**src/rtl/seven_segment_pkg.sv**
```systemverilog
// Shared definitions for the seven-segment display path: the glyph table
// used by both the hex encoder and the capture monitor, the capture FSM
// state encoding and the default glitch-filter length.
package seven_segment_pkg;

   // Segment bit order is {g,f,e,d,c,b,a}, active-high.
   localparam logic [6:0] SEG_0 = 7'h3F;
   localparam logic [6:0] SEG_1 = 7'h06;
   localparam logic [6:0] SEG_2 = 7'h5B;
   localparam logic [6:0] SEG_3 = 7'h4F;
   localparam logic [6:0] SEG_4 = 7'h66;
   localparam logic [6:0] SEG_5 = 7'h6D;
   localparam logic [6:0] SEG_6 = 7'h7D;
   localparam logic [6:0] SEG_7 = 7'h07;
   localparam logic [6:0] SEG_8 = 7'h7F;
   localparam logic [6:0] SEG_9 = 7'h6F;
   localparam logic [6:0] SEG_A = 7'h77;
   localparam logic [6:0] SEG_B = 7'h7C;
   localparam logic [6:0] SEG_C = 7'h58;
   localparam logic [6:0] SEG_D = 7'h5E;
   localparam logic [6:0] SEG_E = 7'h79;
   localparam logic [6:0] SEG_F = 7'h71;

   // Number of identical consecutive samples before a digit is trusted.
   localparam int DEFAULT_STABLE_CYCLES = 4;

   typedef enum logic [1:0] {
      IDLE   = 2'd0,
      SETTLE = 2'd1,
      HOLD   = 2'd2
   } state_t;

endpackage

```
**src/rtl/seven_segment_decode.sv**
```systemverilog
// Combinational seven-segment glyph decoder: maps a segment pattern back to
// the hex nibble it displays, flagging any pattern that is not a hex glyph.
module seven_segment_decode
   import seven_segment_pkg::*;
(
   input  logic [6:0] seg,
   output logic [3:0] nibble,
   output logic       legal
);

   // Reverse lookup of the glyph table; blank and partial glyphs are illegal.
   always_comb begin
      nibble = 4'h0;
      legal  = 1'b1;
      case (seg)
         SEG_0:   nibble = 4'h0;
         SEG_1:   nibble = 4'h1;
         SEG_2:   nibble = 4'h2;
         SEG_3:   nibble = 4'h3;
         SEG_4:   nibble = 4'h4;
         SEG_5:   nibble = 4'h5;
         SEG_6:   nibble = 4'h6;
         SEG_7:   nibble = 4'h7;
         SEG_8:   nibble = 4'h8;
         SEG_9:   nibble = 4'h9;
         SEG_A:   nibble = 4'hA;
         SEG_B:   nibble = 4'hB;
         SEG_C:   nibble = 4'hC;
         SEG_D:   nibble = 4'hD;
         SEG_E:   nibble = 4'hE;
         SEG_F:   nibble = 4'hF;
         default: legal  = 1'b0;
      endcase
   end

endmodule

```
**src/rtl/seven_segment_capture.sv**
```systemverilog
// Monitors a scanned, multiplexed seven-segment bus and recovers the hex
// value being displayed. Each digit must hold a steady pattern for
// STABLE_CYCLES edges before it is committed; once every digit has been
// committed the assembled frame is published on o_VALUE.
module seven_segment_capture
   import seven_segment_pkg::*;
#(
   parameter int NUM_DIGITS    = 4,
   parameter int STABLE_CYCLES = DEFAULT_STABLE_CYCLES,
   parameter int CNT_W         = 8
)
(
   input  logic                    i_CLK,
   input  logic                    i_RST,
   input  logic [6:0]              i_SEG,
   input  logic [NUM_DIGITS-1:0]   i_DIG_SEL,
   output logic [4*NUM_DIGITS-1:0] o_VALUE,
   output logic                    o_VALID,
   output logic                    o_FRAME,
   output logic                    o_ERR,
   output logic [NUM_DIGITS-1:0]   o_DIGIT_VALID
);

   localparam int SAMP_W = NUM_DIGITS + 7;
   localparam int IDX_W  = (NUM_DIGITS > 1) ? $clog2(NUM_DIGITS) : 1;

   logic [SAMP_W-1:0]       sample_q;
   logic [SAMP_W-1:0]       next_sample;
   logic [NUM_DIGITS-1:0]   samp_sel;
   logic [6:0]              samp_seg;
   logic                    same;
   logic                    next_onehot;
   logic [3:0]              nibble;
   logic                    legal;
   logic [IDX_W-1:0]        digit_idx;
   logic                    commit;
   logic [CNT_W-1:0]        stable_cnt;
   state_t                  state_q;
   logic [4*NUM_DIGITS-1:0] shadow_q;
   logic [4*NUM_DIGITS-1:0] shadow_upd;
   logic [NUM_DIGITS-1:0]   dv_upd;

   // The incoming bus word is compared against the registered one, so the
   // sample register doubles as the "previous sample" for the glitch filter.
   assign next_sample = {i_DIG_SEL, i_SEG};
   assign samp_sel    = sample_q[SAMP_W-1:7];
   assign samp_seg    = sample_q[6:0];
   assign same        = (next_sample == sample_q);
   assign next_onehot = $onehot(i_DIG_SEL);

   // A commit happens when the settle count is full and the pattern is
   // still unchanged on this edge.
   assign commit = (state_q == SETTLE) && same &&
                   (stable_cnt == CNT_W'(STABLE_CYCLES - 1));

   seven_segment_decode u_decode (
      .seg    (samp_seg),
      .nibble (nibble),
      .legal  (legal)
   );

   // Convert the one-hot select of the settled sample into a digit index.
   always_comb begin
      digit_idx = '0;
      for (int i = 0; i < NUM_DIGITS; i++) begin
         if (samp_sel[i]) begin
            digit_idx = IDX_W'(i);
         end
      end
   end

   // Shadow with the nibble being committed this cycle merged in, so a frame
   // completing now publishes its final digit too.
   always_comb begin
      shadow_upd = shadow_q;
      shadow_upd[int'(digit_idx) * 4 +: 4] = nibble;
      dv_upd = o_DIGIT_VALID | samp_sel;
   end

   // Register the raw bus every cycle.
   always_ff @(posedge i_CLK or posedge i_RST) begin
      if (i_RST) begin
         sample_q <= '0;
      end else begin
         sample_q <= next_sample;
      end
   end

   // Settle/hold FSM plus digit commit, error and frame assembly.
   always_ff @(posedge i_CLK or posedge i_RST) begin
      if (i_RST) begin
         state_q       <= IDLE;
         stable_cnt    <= '0;
         shadow_q      <= '0;
         o_VALUE       <= '0;
         o_VALID       <= 1'b0;
         o_FRAME       <= 1'b0;
         o_ERR         <= 1'b0;
         o_DIGIT_VALID <= '0;
      end else begin
         o_FRAME <= 1'b0;
         o_ERR   <= 1'b0;
         case (state_q)
            IDLE: begin
               stable_cnt <= '0;
               if (next_onehot) begin
                  state_q <= SETTLE;
               end
            end
            SETTLE: begin
               if (!same) begin
                  stable_cnt <= '0;
                  state_q    <= next_onehot ? SETTLE : IDLE;
               end else if (commit) begin
                  stable_cnt <= '0;
                  state_q    <= HOLD;
                  if (legal) begin
                     shadow_q <= shadow_upd;
                     if (&dv_upd) begin
                        o_VALUE       <= shadow_upd;
                        o_FRAME       <= 1'b1;
                        o_VALID       <= 1'b1;
                        o_DIGIT_VALID <= '0;
                     end else begin
                        o_DIGIT_VALID <= dv_upd;
                     end
                  end else begin
                     o_ERR         <= 1'b1;
                     o_DIGIT_VALID <= o_DIGIT_VALID & ~samp_sel;
                  end
               end else begin
                  stable_cnt <= stable_cnt + 1'b1;
               end
            end
            HOLD: begin
               stable_cnt <= '0;
               if (!same) begin
                  state_q <= next_onehot ? SETTLE : IDLE;
               end
            end
            default: begin
               stable_cnt <= '0;
               state_q    <= IDLE;
            end
         endcase
      end
   end

endmodule

```
**config.mk**
```make
export PLATFORM = ihp-sg13g2
export DESIGN_NAME = seven_segment_capture
export DESIGN_NICKNAME = d
export VERILOG_FILES = /design/src/rtl/seven_segment_pkg.sv /design/src/rtl/seven_segment_decode.sv /design/src/rtl/seven_segment_capture.sv
export SDC_FILE = /design/constraint.sdc
export NUM_CORES = 1
export LEC_CHECK = 0
export BUFFER_PORTS_ARGS = -buffer_cell sg13g2_buf_2
export CAP_MARGIN = 40
export CORE_MARGIN = 30
export CORE_UTILIZATION = 50
export DETAILED_ROUTE_END_ITERATION = 10
export PLACE_DENSITY = 0.72
export SETUP_SLACK_MARGIN = 0.05
export SKIP_LAST_GASP = 1
export SLEW_MARGIN = 20
export SYNTH_ARGS = -nofsm -noshare
export SYNTH_HDL_FRONTEND = slang
export SYNTH_SLANG_ARGS = --single-unit
```
**constraint.sdc**
```tcl
create_clock -name i_CLK -period 1.9 [get_ports i_CLK]
set_input_delay 0 -clock i_CLK [delete_from_list [all_inputs] [get_ports i_CLK]]
set_output_delay 0 -clock i_CLK [all_outputs]
set_load 0.02 [all_outputs]
```
==> key figures, run 1 <==
Floorplanning
  – # rows: 27
  – # Taps: 0
  – I/O Pins: 36
  – Initial cell density of the core: 51.9%
  – Die height: 166 um
  – Die Wd: roughly 170 um
  – Die area: 27400 sq um
  – Placeable core area: 10700 sq um

Global route
  – Global route overflow: 0
  – Metal4 Use GR: 0.0841%
  – First-pass GRT wire length: 13.9 mm
  – GR Util Metal2: 11.1%
  – Largest net degree at the start of global routing: 17
  – Most Used Layer, Global Route: Metal2
  – Vias in the first global route: 2206
  – Initial antenna violation count: 0
  – Metal3 Usage GRT: 7.73%
  – Overall Global Routing Usage: 4.64%

Finish
  – Fillcell total: 549
  – Antenna cells: 0
  – Register area: 2940 sq um
  – Share of cells above drive strength 1: between 10% and 20%
  – Area Growth Syn to Fin: 14.9%
  – Layout net count: 363
  – Multi-input logic area: 2300 sq um
  – Fin util: 59.6%

Logic synthesis
  – Register bit total from synthesis: 60
  – Cell taking the most area after synthesis: dfrbpq_1
  – Top cells by area, synth: dfrbpq_1 53%, mux2_1 16%, xor2_1 4.4%
  – Synth cell types: 31
  – Post-synthesis xor/xnor area fraction: 5.47%
  – Cells after synthesis: 278
  – Complex-gate fraction of the synthesized area: ~2.7%
  – Syn nets: 291
  – Top cells by count, synth: 60 x dfrbpq_1, 49 x mux2_1, 20 x nor2_1
  – Sequential share of the synthesized area: 52.8%
  – Simple-gate portion of the synthesized area: 17.0%
  – Post-Syn Area per Cell: 20.0 sq um
  – Synthesized area: 5570 sq um
  – Yosys warnings: 1
  – Largest family of logic cells by synthesized area: simple AND/OR/NAND/NOR gates
  – Most frequent cell after synthesis: dfrbpq_1
  – Dominant synthesized flop cell: dfrbpq_1
  – Post-synth top area share: 52.8%
  – Post-synthesis mux area share: 16.0%

Worst hold path
  – Hold path depth: 2
  – Worst min-delay path startpoint: i_SEG[6]
  – Worst Hold Class: input pin to flop

CTS
  – CTS tree: done
  – CTS sink cnt: 60
  – Worst-skew pair later-pin latency: 0.33 ns
  – Root Buffer: buf_4
  – Num CTS Buffers: 17
  – Setup Buffers After CTS: 0
  – H-tree Lvls: 4
  – CTS clk-pin slew, worst paths: around 0.030 ns
  – Max clock buf depth: 2

Timing
  – Worst slew pin tran: roughly 0.42 ns
  – Final setup vio count: 0
  – Slew Viols, Final: 0
  – Fin. Hold Viols: 0
  – Period minus WS final: 1.68 ns
  – Setup TNS: 0 ns
  – Fmax: 597 MHz
  – Relative slew slack: 83.1%
  – Final period utilization: 88.2%
  – Unrepaired setup endpoints after global routing: no
  – Max-fanout violation count: 1
  – Hold WS: 0.141 ns
  – Worst Skew: 0.00354 ns

Status
  – Failing checks: max-fanout violations
  – Result of the run: finished with violations

Route
  – Initial DRT Pass Iterations: 4
  – Final WL: 8.72 mm
  – Via count: 2080
  – Detail Route Antenna Nets: 0
  – Initial detailed-routing violation count: 108
  – Residual DRC: 0
  – Routed WL per cell: 24.8 um
  – Vias per std cell: 5.91

Worst setup path
  – Crit-path leading delay family: simple AND/OR/NAND/NOR gates
  – Worst EP required: roughly 2.1 ns
  – CP max FO: 8
  – FF-to-FF Start: sample_q[3]
  – CP Buf/Inv Count: 2
  – Critical Path AT: 1.89 ns
  – Startpoint types: flop
  – Crit path from: sample_q[3]
  – CP max-delay cell: nand4_1
  – Kind of critical path: flop to flop
  – CP endpoint kind: flop
  – Worst path max stage delay: 0.30 ns
  – Stages on the worst setup path: 8
  – CP cell instances: buf_1 -> nor2_1 -> nand4_1 -> nand3_1 -> or4_1 -> buf_1 -> nand4_1 -> mux2_1
  – R2R depth: 8

Flow run
  – Max cap viols: 0

Placement
  – Routability congestion estimate from global placement: 0.515
  – I/O Buffers: 35
  – Post-DP HPWL: 6.69 mm

Power and ir drop
  – PD cells: 443 nW/um^2
  – VDD IR max: 3.12 mV
  – Tot Pwr: 2.83 mW
  – Leakage: 311 nW
[metal layers]
metal	wire length (um)	share of wire, %	vias to the layer above
Metal4	102	1.2	0
Metal5	0	0	-
Metal3	3990	46	19
Metal2	4630	53	904
Metal1	-	-	1157
[cells by family (layout without fill, tap and decap cells)]
family	count (synthesis)	after routing
flops	60	60
buf+inv	29	103
mux	49	49
compound gates	16	16
simple gates	103	103
xor+xnor	21	21
[registers in the layout, indices dropped and copies added (netlist names)]
signal,cells
o_DIGIT_VALID,4
o_ERR,1
shadow_q,16
o_VALID,1
o_VALUE,16
state_q,2
sample_q,11
stable_cnt,8
o_FRAME,1
[metrics by stage]
stage	area [sq um]	std cells	worst slack, ns
finish	6400	352	0.224
global route	6400	352	0.0955
CTS	6400	352	0.232
detailed placement	5790	319	0.248
global placement	5790	319	0.250
floorplan	5570	278	0.506
[layout make-up]
type                            count  share of cell area, %
Multi-Input combinational cell    189                   35.9
Timing Repair Buffer               72                   10.9
Clock inverter                      4                  0.340
Inverter                           10                  0.879
Clock buffer                       17                   6.12
Sequential cell                    60                   45.9
[placed cells by master, fill, tap and decap left out, types with 2 or more instances in the layout]
cell	n
xnor2_1	4
buf_2	35
nand3b_1	4
buf_8	16
dfrbpq_1	60
nand3_1	13
a21oi_1	9
nor2_1	20
and4_1	2
buf_1	25
nor2b_1	9
nor3_1	10
nand2_1	12
a22oi_1	2
and2_1	4
inv_1	13
nand2b_1	6
mux2_1	49
or2_1	4
nand4_1	9
nor4_1	4
and3_1	3
xor2_1	17
o21ai_1	4
dlygate4sd3_1	12
[timing repair]
item / 4_1_cts / 5_1_grt
hold endpoints to repair: 15 / 0
hold buffers: 12 / 0
resized for setup: 0 / 0
[report_power, final]
group          switching, mW  internal (mW)  total [mW]
clock                  0.348          0.639       0.988
sequential            0.0107           1.71        1.72
combinational         0.0621         0.0584       0.121
[worst paths after layout]
| check | end | slack (ns) |
|---|---|---|
| worst max-delay path | shadow_q[0] | 0.22 |
| worst min-delay path | sample_q[6] | 0.14 |
| worst max register to register | shadow_q[0] | 0.22 |
| worst min register to register | o_VALID | 0.28 |
| max in group asynchronous | o_DIGIT_VALID[0] | 1.03 |
| min in group asynchronous | o_ERR | 0.33 |
Note: power is estimated with default switching activity, not from simulation.
==> inputs of run 2 (changes only) <==
==> constraint.sdc (replaced) <==
create_clock -name i_CLK -period 1.65 [get_ports i_CLK]
set_input_delay 0 -clock i_CLK [delete_from_list [all_inputs] [get_ports i_CLK]]
set_output_delay 0 -clock i_CLK [all_outputs]
set_load 0.02 [all_outputs]
==> run 2 against run 1 <==
  * The flow still finishes with violations (max-fanout violations)
  * Fmax rose by 12%
  * Clock-buffer cell count unchanged
  * Setup slack got worse by 0.068 ns
  * Critical path depth is the same
  * Combinational power is 21% higher
  * First-iteration DRC count grew 25%
  * Largest power group unchanged
==> key figures, run 2 (synthesis gave the netlist of run 1 again) <==
Status
  – Result of the run: finished with violations
  – Failing checks: max-fanout violations

Floorplanning
  – # Taps: 0
  – Initial cell density of the core: 51.9%
  – I/O Pins: 36
  – Die area: 27400 sq um
  – Die Wd: roughly 170 um
  – Placeable core area: between 10000 and 15000 sq um
  – Die height: 166 um
  – # rows: 27

Global route
  – Vias in the first global route: 2258
  – Most Used Layer, Global Route: Metal2
  – Largest net degree at the start of global routing: 17
  – Metal3 Usage GRT: 7.60%
  – Global route overflow: 0
  – GR Util Metal2: 11.0%
  – Overall Global Routing Usage: 4.57%
  – First-pass GRT wire length: ~14 mm
  – Initial antenna violation count: 0
  – Metal4 Use GR: 0%

Flow run
  – Max cap viols: 0

Route
  – Final WL: around 9 mm
  – Residual DRC: 0
  – Via count: 2135
  – Routed WL per cell: 25.1 um
  – Vias per std cell: 5.96
  – Initial detailed-routing violation count: roughly 140
  – Detail Route Antenna Nets: 0
  – Initial DRT Pass Iterations: 4

Worst setup path
  – Worst EP required: 1.86 ns
  – Kind of critical path: flop to flop
  – Startpoint types: flop
  – Crit path from: sample_q[3]
  – R2r endpoint: shadow_q[7]
  – CP max-delay cell: dfrbpq_1
  – Worst path max stage delay: 0.25 ns
  – Reg2Reg Setup Slack: 0.16 ns
  – R2R depth: 8
  – Critical Path AT: around 1.7 ns
  – CP endpoint kind: flop
  – Worst setup endpoint: shadow_q[7]
  – CP max FO: 7
  – FF-to-FF Start: sample_q[3]
  – Most used cell, CP: buf_1
  – CP cell instances: buf_1 -> nand2b_1 -> o21ai_1 -> a21o_1 -> or4_1 -> buf_1 -> and2_2 -> mux2_1

Timing
  – Setup slack after layout: 0.156 ns
  – Period minus WS final: 1.49 ns
  – Max-fanout violation count: 1
  – Final period utilization: 90.6%
  – Worst Skew: 0.00373 ns
  – Worst slew pin tran: 0.297 ns
  – Unrepaired setup endpoints after global routing: no
  – Fmax: 669 MHz
  – Final setup vio count: 0
  – Fin. Hold Viols: 0
  – Relative slew slack: 88.2%
  – Setup TNS: 0 ns
  – Slew Viols, Final: 0

Finish
  – Most frequent cells in the layout: 57 x dfrbpq_1, 49 x mux2_1, 39 x buf_2
  – Antenna cells: 0
  – Fin cells: 358
  – Fin util: approximately 60%
  – Fillcell total: 541
  – Layout net count: 369
  – Largest registers: o_VALUE (16), shadow_q (16), sample_q (11)
  – Commonest non-fill, non-tap cell in the layout: dfrbpq_1
  – Share of cells above drive strength 1: 19.3%
  – Area Growth Syn to Fin: 16.7%

Power and ir drop
  – PD cells: 502 nW/um^2
  – Tot Pwr: 3.26 mW
  – Leakage: 308 nW
  – VDD IR max: 3.73 mV

Placement
  – Setup slack at placement: a little over 0.07 ns
  – Routability congestion estimate from global placement: between 0.4 and 0.5
  – Placed Cells incl. Taps: 324
  – I/O Buffers: 35
  – Post-DP HPWL: 6.96 mm

Worst hold path
  – Worst Hold Class: input pin to flop
  – Worst min-delay path startpoint: i_SEG[4]

CTS
  – CTS clk-pin slew, worst paths: 0.03 ns
  – CTS sink cnt: 60
  – Num CTS Buffers: 17
  – Root Buffer: buf_4
  – Max clock buf depth: 2
  – CTS tree: done
  – H-tree Lvls: 4
  – Worst-skew pair later-pin latency: 0.33 ns
-- run 2: where the power goes --
part / internal [mW] / switching [mW] / total [mW]
clock: 0.735 / 0.395 / 1.13
combinational: 0.0698 / 0.0761 / 0.146
sequential: 1.97 / 0.0138 / 1.99
-- run 2: layout make-up --
cell class / instances / area (sq um) / area share (%)
clock buffer: 17 / 392 / 6.03
sequential: 60 / 2940 / 45.3
multi-input combinational: 189 / 2330 / 35.9
timing repair buffer: 78 / 753 / 11.6
inverter: 10 / 56.2 / 0.866
clock inverter: 4 / 21.8 / 0.335
-- run 2: per-layer routing --
metal | wire, um | vias to the layer above
Metal5 | 0 | -
Metal4 | 161 | 0
Metal3 | 4100 | 36
Metal2 | 4740 | 941
Metal1 | - | 1158
-- run 2: metrics by stage --
step                hold WS (ns)  cell area, sq um
finish                     0.145              6500
global route               0.119              6500
CTS                        0.131              6440
detailed placement         0.102              5830
global placement           0.102              5830
floorplan                 0.0322              5570
-- run 2: worst min path at each step --
stage	end	depth (start not counted)
2_1_floorplan	sample_q[0]	0
3_3_place_gp	sample_q[6]	1
3_5_place_dp	sample_q[6]	1
4_1_cts	sample_q[5]	2
5_1_grt	sample_q[4]	2
6_report	sample_q[4]	2
-- run 2: critical path: cells and delay by family (launching register included) --
kind                   cells  cell delay (ns)
buffers and inverters      2             0.32
and+or+nand+nor            3             0.41
muxes                      1             0.17
DFF                        1             0.25
AOI/OAI and AO/OA          2             0.24
-- run 2: what timing repair did --
item	4_1_cts	5_1_grt
hold buffers	12	0
setup buffers	0	1
gates resized for setup	0	11
setup endpoints to repair	0	39
hold endpoints to repair	16	0
==> inputs of run 3 (changes only) <==
--- a/config.mk
+++ b/config.mk
@@ -7,10 +7,12 @@
 export LEC_CHECK = 0
 export BUFFER_PORTS_ARGS = -buffer_cell sg13g2_buf_2
 export CAP_MARGIN = 40
+export CELL_PAD_IN_SITES_DETAIL_PLACEMENT = 1
+export CELL_PAD_IN_SITES_GLOBAL_PLACEMENT = 1
 export CORE_MARGIN = 30
-export CORE_UTILIZATION = 50
+export CORE_UTILIZATION = 48
 export DETAILED_ROUTE_END_ITERATION = 10
-export PLACE_DENSITY = 0.72
+export PLACE_DENSITY_LB_ADDON = 0.1
 export SETUP_SLACK_MARGIN = 0.05
 export SKIP_LAST_GASP = 1
 export SLEW_MARGIN = 20
==> run 3 against run 2 <==
  * The run still ends with max-fanout violations unresolved
  * Critical endpoint is now shadow_q[14]
  * Largest power group unchanged
  * Core utilization decreased by 2.8 points
  * Non-clock buffer count grew 4
  * Combinational power barely moved
  * Clock power is essentially flat
  * First-iteration DRC count decreased by 5.2%
  * Flip-flop and latch count unchanged
  * Critical path type unchanged
==> key figures, run 3 (synthesis gave the netlist of run 1 again) <==
Power and ir drop
  – Tot Pwr: approximately 3.3 mW
  – Psw: between 0.4 and 0.5 mW
  – Leakage: about 310 nW
  – Gate power share: 4.5%
  – Seq pwr share: 60.5%
  – Clock power frac: 35.0%
  – Pint: 2.78 mW
  – VDD IR max: ~9 mV
  – PD cells: 501 nW/um^2
  – Switching share of power: 15.3%

Floorplanning
  – Die area: 28100 sq um
  – Placeable core area: roughly 11000 sq um
  – Die height: between 150 and 200 um
  – Initial cell density of the core: 49.2%
  – I/O Pins: 36
  – # rows: 28
  – # Taps: 0
  – Die Wd: 168 um

Route
  – Final WL: 9.70 mm
  – Metal3 Wirelength: roughly 4.3 mm
  – Metal2 WL: 5.28 mm
  – Initial detailed-routing violation count: 128
  – Vias per std cell: 6.06
  – Residual DRC: 0
  – Metal4 WL post-DR: about 140 um
  – Routed WL per cell: ~27 um
  – Initial DRT Pass Iterations: 4
  – Via count: 2195
  – Detail Route Antenna Nets: 0

Worst setup path
  – CP cell instances: buf_1 -> nand2b_1 -> o21ai_1 -> a21o_1 -> or4_1 -> buf_1 -> nand4_1 -> buf_4 -> mux2_1
  – R2r endpoint: shadow_q[14]
  – CP max-delay cell: or4_1
  – Most used cell, CP: buf_1
  – Startpoint types: flop
  – R2R depth: 9
  – Kind of critical path: flop to flop
  – Stages on the worst setup path: 9
  – Crit-path leading delay family: simple AND/OR/NAND/NOR gates
  – CP max FO: 8
  – Reg2Reg Setup Slack: 0.15 ns
  – Critical Path AT: ~1.7 ns
  – FF-to-FF Start: sample_q[0]
  – Worst path max stage delay: roughly 0.24 ns
  – CP endpoint kind: flop
  – Worst EP required: 1.86 ns
  – CP Buf/Inv Count: 3

Placement
  – Routability congestion estimate from global placement: 0.489
  – Setup slack at placement: 0.0429 ns
  – I/O Buffers: 35
  – Post-DP HPWL: 7.43 mm
  – Placed Cells incl. Taps: 325
  – Post-DP Area: 5870 sq um

Timing
  – Final setup vio count: 0
  – Setup slack after layout: roughly 0.15 ns
  – Fin. Hold Viols: 0
  – Final period utilization: 90.8%
  – Relative slew slack: 90.7%
  – Slew Viols, Final: 0
  – Fmax: ~670 MHz
  – Max-fanout violation count: 1
  – Hold WS: 0.0319 ns
  – Setup TNS: 0 ns
  – Period minus WS final: approximately 1.5 ns
  – Unrepaired setup endpoints after global routing: yes
  – Worst Skew: 0.00417 ns
  – Worst slew pin tran: 0.233 ns

CTS
  – CTS tree: done
  – CTS sink cnt: 60
  – H-tree Lvls: 4
  – Worst-skew pair later-pin latency: approximately 0.33 ns
  – Root Buffer: buf_4
  – Max clock buf depth: 2
  – Num CTS Buffers: 17
  – CTS clk-pin slew, worst paths: 0.03 ns

Finish
  – Antenna cells: 0
  – Fin util: 57.7%
  – Commonest non-fill, non-tap cell in the layout: dfrbpq_1
  – Most frequent cells in the layout: 60 x dfrbpq_1, 49 x mux2_1, 36 x buf_2
  – Share of cells above drive strength 1: between 15 and 20%
  – Area Growth Syn to Fin: 17.5%
  – Largest registers: o_VALUE (16), shadow_q (16), sample_q (11)
  – Final instance area: 6540 sq um
  – Fin cells: about 360
  – Fillcell total: 696
  – Layout net count: 373

Global route
  – Largest net degree at the start of global routing: 17
  – Overall Global Routing Usage: 4.96%
  – Global route overflow: 0
  – Initial antenna violation count: 0
  – First-pass GRT wire length: between 15 and 20 mm
  – Vias in the first global route: 2471

Flow run
  – Max cap viols: 0

Worst hold path
  – Worst Hold Class: input pin to asynchronous set/reset pin

Status
  – Failing checks: max-fanout violations
  – Result of the run: finished with violations
run 3: worst max-delay path by stage:
stage                start      endpoint  slack [ns]
2_1_floorplan  sample_q[2]  shadow_q[12]        0.26
3_3_place_gp   sample_q[1]  shadow_q[12]        0.08
3_5_place_dp   sample_q[1]   shadow_q[1]        0.04
4_1_cts        sample_q[1]    o_VALUE[8]        0.08
5_1_grt        sample_q[2]   shadow_q[3]        0.04
6_report       sample_q[0]  shadow_q[14]        0.15
run 3: cell type report:
cell class              instances  area, sq um  area share, %
clock inverters                 4         21.8          0.333
multi-input cells             189         2320           35.4
repair buffers                 82          815           12.5
flip-flops and latches         60         2940           44.9
clock buffers                  17          392           5.99
inverters                      10         56.2          0.860
run 3: repair_timing:
item / CTS / global route
pin swaps: 2 / 1
endpoints found under the hold margin: 12 / 0
hold buffers: 11 / 0
resized for setup: 0 / 3
setup endpoints to repair: 8 / 36
setup buffers: 2 / 3
run 3: layer usage:
layer   global-route usage, %  share of wire [%]
Metal2                   12.5                 54
Metal3                   7.84                 44
Metal4                      0                1.4
Metal5                      0                  0
run 3: power groups by stage:
stage | combinational, mW | clock, mW | sequential, mW
final | 0.149 | 1.15 | 1.98
after global placement | 0.129 | 0 | 2.00
after global routing | 0.164 | 1.23 | 1.98
after detailed placement | 0.131 | 0 | 2.00
after floorplan | 0.104 | 0 | 2.00
after CTS | 0.148 | 1.17 | 1.98
